**src/rtl/gate_pkg.sv**
```systemverilog
// Shared definitions for the gate-evaluation exercises and the shared arbiter.
//   - OP_*  : 2-bit opcodes of the four-input gate unit
//   - S_*   : state encodings of the arbiter sequencer
//   - odd_parity4 : helper returning the XOR of four bits
package gate_pkg;

    localparam logic [1:0] OP_NAND = 2'b00;
    localparam logic [1:0] OP_NOR  = 2'b01;
    localparam logic [1:0] OP_XOR  = 2'b10;
    localparam logic [1:0] OP_XNOR = 2'b11;

    localparam logic [1:0] S_IDLE = 2'b00;
    localparam logic [1:0] S_EVAL = 2'b01;
    localparam logic [1:0] S_RESP = 2'b10;

    function automatic logic odd_parity4(input logic [3:0] v);
        return v[3] ^ v[2] ^ v[1] ^ v[0];
    endfunction

endpackage

```
**src/rtl/gate_share_arbiter_gate_unit.sv**
```systemverilog
// four_input_gate_unit: purely combinational four-input gate.
//   a, b, c, d : operand bits (a is the most significant)
//   op         : OP_NAND / OP_NOR / OP_XOR / OP_XNOR
//   e          : gate output
module four_input_gate_unit
    import gate_pkg::*;
(
    input  logic       a,
    input  logic       b,
    input  logic       c,
    input  logic       d,
    input  logic [1:0] op,
    output logic       e
);

    // Opcode decode onto the selected gate function.
    always_comb begin
        e = 1'b0;
        case (op)
            OP_NAND: e = ~(a & b & c & d);
            OP_NOR:  e = ~(a | b | c | d);
            OP_XOR:  e = odd_parity4({a, b, c, d});
            OP_XNOR: e = ~odd_parity4({a, b, c, d});
            default: e = 1'b0;
        endcase
    end

endmodule

```
**src/rtl/gate_share_arbiter.sv**
```systemverilog
// gate_share_arbiter: round-robin sharing of one four-input gate unit.
//   clk, rst  : rising-edge clock, synchronous active-high reset
//   req       : per-requester request, held until ack
//   op, opnd  : per-requester opcode (2 bits) and operands a,b,c,d (4 bits)
//   gnt       : one-hot grant, high during EVAL
//   ack       : one-hot single-cycle acknowledge during RESP
//   result    : gate output for the acked requester (0 outside RESP)
//   res_id    : index of the acked requester (0 outside RESP)
//   busy      : high in EVAL and RESP
//   op_count  : completed operations, wraps at 16 bits
module gate_share_arbiter
    import gate_pkg::*;
#(
    parameter int NREQ = 4,
    parameter int IDW  = 3
) (
    input  logic              clk,
    input  logic              rst,
    input  logic [NREQ-1:0]   req,
    input  logic [2*NREQ-1:0] op,
    input  logic [4*NREQ-1:0] opnd,
    output logic [NREQ-1:0]   gnt,
    output logic [NREQ-1:0]   ack,
    output logic              result,
    output logic [IDW-1:0]    res_id,
    output logic              busy,
    output logic [15:0]       op_count
);

    logic [1:0]      state_q,  state_d;
    logic [IDW-1:0]  ptr_q,    ptr_d;
    logic [IDW-1:0]  win_q,    win_d;
    logic [1:0]      op_q,     op_d;
    logic [3:0]      opnd_q,   opnd_d;
    logic [NREQ-1:0] gnt_q,    gnt_d;
    logic [NREQ-1:0] ack_q,    ack_d;
    logic            result_q, result_d;
    logic [IDW-1:0]  res_id_q, res_id_d;
    logic            busy_q,   busy_d;
    logic [15:0]     cnt_q,    cnt_d;

    logic [IDW-1:0]  win_s;
    logic [1:0]      op_sel_s;
    logic [3:0]      opnd_sel_s;
    logic            gate_e_s;
    int              dist_s;
    int              best_s;

    localparam logic [NREQ-1:0] ONE_HOT0 = {{(NREQ-1){1'b0}}, 1'b1};

    // Round-robin pick: the requester with the smallest rotational distance
    // from ptr wins, so ptr itself has the highest priority.
    always_comb begin
        win_s  = '0;
        dist_s = 0;
        best_s = NREQ;
        for (int j = 0; j < NREQ; j++) begin
            if (req[j]) begin
                dist_s = (j + NREQ - int'(ptr_q)) % NREQ;
                if (dist_s < best_s) begin
                    best_s = dist_s;
                    win_s  = IDW'(j);
                end else begin
                    best_s = best_s;
                end
            end else begin
                dist_s = dist_s;
            end
        end
    end

    // Extract the winner's opcode and operands from the packed buses.
    always_comb begin
        op_sel_s   = 2'b00;
        opnd_sel_s = 4'b0000;
        for (int j = 0; j < NREQ; j++) begin
            if (win_s == IDW'(j)) begin
                op_sel_s   = op[2*j +: 2];
                opnd_sel_s = opnd[4*j +: 4];
            end else begin
                op_sel_s   = op_sel_s;
            end
        end
    end

    four_input_gate_unit u_gate (
        .a  (opnd_q[3]),
        .b  (opnd_q[2]),
        .c  (opnd_q[1]),
        .d  (opnd_q[0]),
        .op (op_q),
        .e  (gate_e_s)
    );

    // Sequencer next-state: IDLE latches a winner, EVAL registers the gate
    // output, RESP pulses ack and rotates the pointer past the winner.
    always_comb begin
        state_d  = state_q;
        ptr_d    = ptr_q;
        win_d    = win_q;
        op_d     = op_q;
        opnd_d   = opnd_q;
        gnt_d    = gnt_q;
        ack_d    = ack_q;
        result_d = result_q;
        res_id_d = res_id_q;
        busy_d   = busy_q;
        cnt_d    = cnt_q;
        case (state_q)
            S_IDLE: begin
                if (|req) begin
                    state_d = S_EVAL;
                    win_d   = win_s;
                    op_d    = op_sel_s;
                    opnd_d  = opnd_sel_s;
                    gnt_d   = ONE_HOT0 << win_s;
                    busy_d  = 1'b1;
                end else begin
                    state_d = S_IDLE;
                end
            end
            S_EVAL: begin
                state_d  = S_RESP;
                gnt_d    = '0;
                ack_d    = ONE_HOT0 << win_q;
                result_d = gate_e_s;
                res_id_d = win_q;
            end
            S_RESP: begin
                state_d  = S_IDLE;
                ack_d    = '0;
                result_d = 1'b0;
                res_id_d = '0;
                busy_d   = 1'b0;
                cnt_d    = cnt_q + 16'd1;
                ptr_d    = (win_q == IDW'(NREQ-1)) ? '0 : win_q + IDW'(1);
            end
            default: begin
                state_d  = S_IDLE;
                gnt_d    = '0;
                ack_d    = '0;
                result_d = 1'b0;
                res_id_d = '0;
                busy_d   = 1'b0;
            end
        endcase
    end

    // State registers; reset aborts any operation in flight.
    always_ff @(posedge clk) begin
        if (rst) begin
            state_q  <= S_IDLE;
            ptr_q    <= '0;
            win_q    <= '0;
            op_q     <= 2'b00;
            opnd_q   <= 4'b0000;
            gnt_q    <= '0;
            ack_q    <= '0;
            result_q <= 1'b0;
            res_id_q <= '0;
            busy_q   <= 1'b0;
            cnt_q    <= 16'd0;
        end else begin
            state_q  <= state_d;
            ptr_q    <= ptr_d;
            win_q    <= win_d;
            op_q     <= op_d;
            opnd_q   <= opnd_d;
            gnt_q    <= gnt_d;
            ack_q    <= ack_d;
            result_q <= result_d;
            res_id_q <= res_id_d;
            busy_q   <= busy_d;
            cnt_q    <= cnt_d;
        end
    end

    assign gnt      = gnt_q;
    assign ack      = ack_q;
    assign result   = result_q;
    assign res_id   = res_id_q;
    assign busy     = busy_q;
    assign op_count = cnt_q;

endmodule
```
**config.mk**
```make
export PLATFORM = asap7
export DESIGN_NAME = gate_share_arbiter
export DESIGN_NICKNAME = d
export VERILOG_FILES = /design/src/rtl/gate_pkg.sv /design/src/rtl/gate_share_arbiter_gate_unit.sv /design/src/rtl/gate_share_arbiter.sv
export SDC_FILE = /design/constraint.sdc
export NUM_CORES = 1
export LEC_CHECK = 0
export ABC_AREA = 1
export BUFFER_PORTS_ARGS = -buffer_cell BUFx2_ASAP7_75t_R
export CAP_MARGIN = 20
export CORE_MARGIN = 2
export CORE_UTILIZATION = 45
export CORNER = TC
export DETAILED_ROUTE_END_ITERATION = 7
export GPL_TIMING_DRIVEN = 0
export PLACE_DENSITY = 0.69
export SYNTH_ARGS = -nofsm -noshare
export SYNTH_HDL_FRONTEND = slang
export SYNTH_HIERARCHICAL = 1
export SYNTH_MINIMUM_KEEP_SIZE = 0
export SYNTH_SLANG_ARGS = --single-unit
```
**constraint.sdc**
```tcl
# times in ps, capacitances in fF
create_clock -name clk -period 635 [get_ports clk]
set_input_delay 31.75 -clock clk [delete_from_list [all_inputs] [get_ports clk]]
set_output_delay 31.75 -clock clk [all_outputs]
set_load 0.5 [all_outputs]
```
==> impl_results.md, run 1 <==
* Status: finished, final reports clean
* Critical Path RT at 679 ps
* Tmin final at 371 ps
* H-tree Lvls at 2
* Adder-cell area share of the yosys netlist at 0
* Area Overhead vs Synth at 20.2%
* DP HPWL at 617 um
* Routed M4 length at 51 um
* Hold slack at 5.32 ps
* CP Capture Type: flip-flop
* Number of CTS-inserted buffers at 5
* Drt initial violations at 46
* Reg2Reg Depth at 10
* Clock-pin transition on the worst setup and hold timing paths at 42 ps
* Starting Density at 0.476
* Hold Fails Final Rpt at 0
* TritonCTS clock tree: built
* Via density at 5.89
* Dominant synthesized flop cell: DFFHQNx1
* Antenna Nets Post-Route at 0
* Placeable Area at 77.4 um^2
* Total setup buffers inserted after CTS at 0
* XOR/XNOR Fraction of Synth Area at 0.0225
* Fmax at 2700 MHz
* Largest family of logic cells by synthesized area: simple AND/OR/NAND/NOR gates
* CP max FO at 9
* Chip Width at 13.1 um
* RD Place Congestion at 0.556
* Routed wl M3 at 342 um
* Yosys warns at 33
* Measured slew at the worst slew-check pin at 101 ps
* DRC at 0
* Most frequent cells after synthesis: 62 x INVx1, 40 x DFFHQNx1, 30 x NAND2x1
* Final TNS setup at 0 ps
* Final period util at 0.584
* Sequential area share after synthesis at 0.316
* Top cells by area, synth: DFFHQNx1 32%, AOI21x1 9.2%, INVx1 7.4%
* Clock root buffer: BUFx2
* Syn nets at 354
* Routed length per instance at 1.59 um
* Ys async rst share at 0
* Standard-cell row count at 32
* Synth top area share at 0.316
* Most instantiated library cell after synthesis: INVx1
* Vias in the first global route at 2650
* Die area at 170 um^2
* CP cell instances: NOR2x2, NAND2x1, NOR2x1, NAND2x1, NOR2x1, AND2x4, NAND3x1, NOR2x2, NAND3x1, AND3x1
* Global-route wire length before repair at 1210 um
* Avg Cell Area, Syn at 0.114 um^2
* Max Clock Skew at 5.71 ps
* Synth cell types at 32
* Max-slew violations at 0
* P_leak at 38.8 nW
* Max_slew headroom at 0.685
* Overall power at 0.186 mW
* Mapped Cells at 324
* Die Height at 13.1 um
* Hold Path Depth at 4
* Share of cells above drive strength 1 at 0.296
* Total Routed Length at 729 um
* Hold wc startpoint: opnd[6]
* DRT M2 WL at 268 um
* Critical path class: flip-flop to flip-flop
* Hold Path End: opnd_q[2]$_SDFFE_PP0P_
* Critical Path Start Type: flip-flop
* Routed vias at 2703
* Clock Latency Late Sink at 56 ps
* Compound-gate portion of the synthesized area at 0.245
* Synth area leader: DFFHQNx1
* Post-synthesis simple-gate area fraction at 0.303
* Clk buf depth at 2
* HP Class: input pin to flip-flop
* GRT overflow at 0
* FF-to-FF End: op_count[10]$_SDFFE_PP0P_
* Critical path's slowest cell: DFFHQNx1
* Post-Syn Area at 36.9 um^2
* RSZ-0062 raised after global routing: no
* PwrDens at 4200 nW/um^2
* Maxcap violations at 0
* GRT Util Overall at 0.0541
* Peak supply drop at 1.03 mV
* Detailed Routing Iterations Pass 1 at 2
* N_diodes at 0
* PortBufs at 56
* Nets at 424
* Pin count of the biggest net entering global routing at 15
* Reg2reg start: state_q[1]$_SDFF_PP0_
* Crit path arrival time at 415 ps
* R2R setup slack at 264 ps
* Total clock sinks at 40
* Synth Register Bits at 40
* Crit-path max cell delay at 85 ps
* Io pins at 59
* Final setup vio count at 0
## power by group
| part | switching, mW | leakage, nW | internal, mW | total (mW) |
|---|---|---|---|---|
| clock network | 0.0278 | 1.29 | 0.0254 | 0.0533 |
| logic | 0.0287 | 28.7 | 0.0216 | 0.0503 |
| registers | 0.00248 | 8.88 | 0.0802 | 0.0827 |
## area by class of cell
type	count	area [um^2]
flip-flops and latches	40	11.7
repair buffers	63	4.59
clock inverters	2	0.190
fillers	468	33.1
well taps	64	1.87
tie cells	1	0.0437
plain buffers	11	0.977
inverters	67	3.13
clock buffers	6	0.802
multi-input cells	205	21.0
## per-layer routing
metal	track usage	vias to the layer above	share of wire
M7	0	-	0
M6	0	0	0
M5	0.0243	0	0.091
M4	0.0213	58	0.070
M3	0.109	112	0.47
M2	0.109	1367	0.37
M1	-	1166	-
## kinds of logic after synthesis
family / after synthesis
flops: 40
buf+inv: 78
xor+xnor: 5
compound gates: 83
other cells: 1
simple gates: 117
## through the flow
stage | setup slack (ps) | cells | utilization | instance area, um^2
floorplan | 301 | 324 | - | 36.9
global placement | 276 | 444 | 0.553 | 42.8
detailed placement | 271 | 444 | 0.553 | 42.8
CTS | 267 | 459 | 0.572 | 44.3
global route | 245 | 459 | 0.572 | 44.3
finish | 264 | 459 | 0.572 | 44.3
## cell usage in the layout, fill, tap and decap left out, types with 6 or more instances in the layout
master / n
DFFHQNx1: 40
NAND2x1: 30
NOR2x1: 28
INVx1: 62
AND2x2: 16
AOI21x1: 29
AO21x1: 23
OAI21x1: 20
BUFx2: 76
AO32x1: 6
NAND3x1: 8
AND3x1: 25
## sequential cells by signal, summed over array words and instances, names as in the netlist
signal and count:
result 1, opnd_q 4, res_id 2, ack 4
gnt 4, win_q 2, ptr_q 2, state_q 2
op_count 16, op_q 2, busy 1
## timing repair
item / 4_1_cts / 5_1_grt
endpoints found under the setup margin: 0 / 0
resized for setup: 0 / 0
hold buffers: 7 / 0
endpoints found under the hold margin: 7 / 0
## worst max-delay path by stage
| stage | cells past startpoint | from | slack, ps | endpoint |
|---|---|---|---|---|
| 3_5_place_dp | 10 | state_q[1]$_SDFF_PP0_ | 271 | op_count[10]$_SDFFE_PP0P_ |
| 2_1_floorplan | 10 | state_q[1]$_SDFF_PP0_ | 301 | op_count[10]$_SDFFE_PP0P_ |
| 6_report | 10 | state_q[1]$_SDFF_PP0_ | 264 | op_count[10]$_SDFFE_PP0P_ |
| 5_1_grt | 13 | ptr_q[0]$_SDFFE_PP0P_ | 245 | opnd_q[0]$_SDFFE_PP0P_ |
| 4_1_cts | 13 | ptr_q[0]$_SDFFE_PP0P_ | 267 | opnd_q[0]$_SDFFE_PP0P_ |
| 3_3_place_gp | 10 | state_q[1]$_SDFF_PP0_ | 276 | op_count[10]$_SDFFE_PP0P_ |
## critical path: cells and delay by family (launching register included)
| family | cells | cell delay [ps] |
|---|---|---|
| flops | 1 | 85 |
| simple gates | 10 | 271 |
No activity file was read; power rests on OpenSTA's default activity.
==> run 2, diff against run 1 <==
- clock period: 635 -> 350 ps (I/O delays scaled with it)
==> impl_results.md, run 2 (synthesis results as in run 1) <==
* Clock-pin transition on the worst setup and hold timing paths at 41 ps
* Maxcap violations at 0
* Detailed Routing Iterations Pass 1 at 2
* Post-route insts no fill at 495
* GR peak layer: M3
* Antenna Nets Post-Route at 0
* Final setup vio count at 0
* Overall power at 0.347 mW
* Chip Width at 13.1 um
* Critical path class: flip-flop to flip-flop
* CP Capture Type: flip-flop
* HP Class: input pin to flip-flop
* Placeable Area at 77.4 um^2
* TritonCTS clock tree: built
* R2R setup slack at 19 ps
* Share of cells above drive strength 1 at 0.360
* Pre-CTS setup slack at -14.3 ps
* RD Place Congestion at 0.556
* Fmax at 3020 MHz
* Area Overhead vs Synth at 28.3%
* Total Routed Length at 782 um
* Via density at 5.82
* DP HPWL at 617 um
* GRT Util Overall at 0.0577
* RSZ-0062 raised after global routing: no
* N_diodes at 0
* Total clock sinks at 40
* Grt M2 use at 0.112
* Final TNS setup at 0 ps
* Most frequent cells in the layout: 101 x BUFx2, 62 x INVx1, 39 x DFFHQNx1
* Critical path's slowest cell: DFFHQNx1
* CP max FO at 4
* Crit-path max cell delay at 63 ps
* Peak supply drop at 1.93 mV
* Final period util at 0.946
* Starting Density at 0.476
* Critical Path Start Type: flip-flop
* Drt initial violations at 42
* Number of CTS-inserted buffers at 5
* Global-route wire length before repair at 1280 um
* GRT overflow at 0
* Max-slew violations at 0
* Clock root buffer: BUFx2
* Critical Path RT at 394 ps
* CP cell instances: INVx1, NOR2x2, NAND2x2, NOR2x1, NAND2x1, NOR2x1, AND2x4, NAND3x1, NOR2x2, NAND3x1, AND3x1
* M4 GRT Util at 0.0218
* PwrDens at 7340 nW/um^2
* PortBufs at 56
* Hold Fails Final Rpt at 0
* Die Height at 13.1 um
* Routed length per instance at 1.58 um
* Nets at 460
* DRC at 0
* GRT M3 Usage at 0.122
* Crit path arrival time at 375 ps
* Clock Latency Late Sink at 56 ps
* P_leak at 42.8 nW
* H-tree Lvls at 2
* Vias in the first global route at 2834
* Max Clock Skew at 5.60 ps
* Finished Cell Area at 47.3 um^2
* Tmin final at 331 ps
* Inst Count DP at 444
* Measured slew at the worst slew-check pin at 58.7 ps
* Placed Area at 42.8 um^2
* Routed M4 length at 53 um
* Hold slack at 3.96 ps
* Io pins at 59
* Pin count of the biggest net entering global routing at 15
* Max_slew headroom at 0.817
* Largest register FFs at 16
* Standard-cell row count at 32
* Routed wl M3 at 391 um
* Status: finished, final reports clean
* Clk buf depth at 2
* Setup ws final at 19.1 ps
* DRT M2 WL at 278 um
* Routed vias at 2883
* Die area at 170 um^2
* Most common cell after layout, fill and taps aside: BUFx2
* Final core utilization at 0.611
==> run 2: cell types whose count changed in the layout (fill, tap and decap cells not counted) <==
cell	delta
BUFx2	+25
INVx3	+1
DFFHQNx2	+1
BUFx3	+9
NAND2x2	+1
NAND2x1	-1
INVx2	-1
DFFHQNx1	-1
BUFx6f	+2
==> run 2: layout make-up <==
cell class | instances | area [um^2]
clock inverter | 2 | 0.190
tap | 64 | 1.87
clock buffer | 6 | 0.802
buffer | 11 | 0.977
tie | 1 | 0.0437
fill | 444 | 30.2
sequential | 40 | 11.7
timing repair buffer | 99 | 7.49
multi-input combinational | 205 | 21.1
inverter | 67 | 3.15
==> run 2: path summary, 6_finish.rpt <==
path | from | endpoint | cells past startpoint
max | state_q[0]$_SDFF_PP0_ | op_count[10]$_SDFFE_PP0P_ | 11
min | rst | state_q[0]$_SDFF_PP0_ | 4
max reg2reg | state_q[0]$_SDFF_PP0_ | op_count[10]$_SDFFE_PP0P_ | 11
min reg2reg | gnt[2]$_SDFFE_PP0P_ | gnt[2]$_SDFFE_PP0P_ | 2
==> run 2: metal layers <==
layer  vias to the layer above  share of wire
M7                           -              0
M6                           0              0
M5                           0          0.074
M4                          58          0.068
M3                         118           0.50
M2                        1469           0.36
M1                        1238              -
==> run 2: repair_timing <==
action,CTS,global route
setup endpoints to repair,12,12
hold buffers,32,0
resized for setup,2,1
hold endpoints to repair,8,0
setup buffers,4,7
pin swaps,2,0
==> run 2: critical path: cells and delay by family (launching register included) <==
kind | cells | cell delay, ps
simple gates | 10 | 230
buf+inv | 1 | 23
flops | 1 | 63
==> run 2: where the power goes <==
group          switching, mW  internal (mW)  leakage [nW]
Sequential           0.00448          0.146          8.93
Combinational         0.0545         0.0457          32.6
Clock                 0.0508         0.0461          1.29
Total                  0.110          0.237          42.8
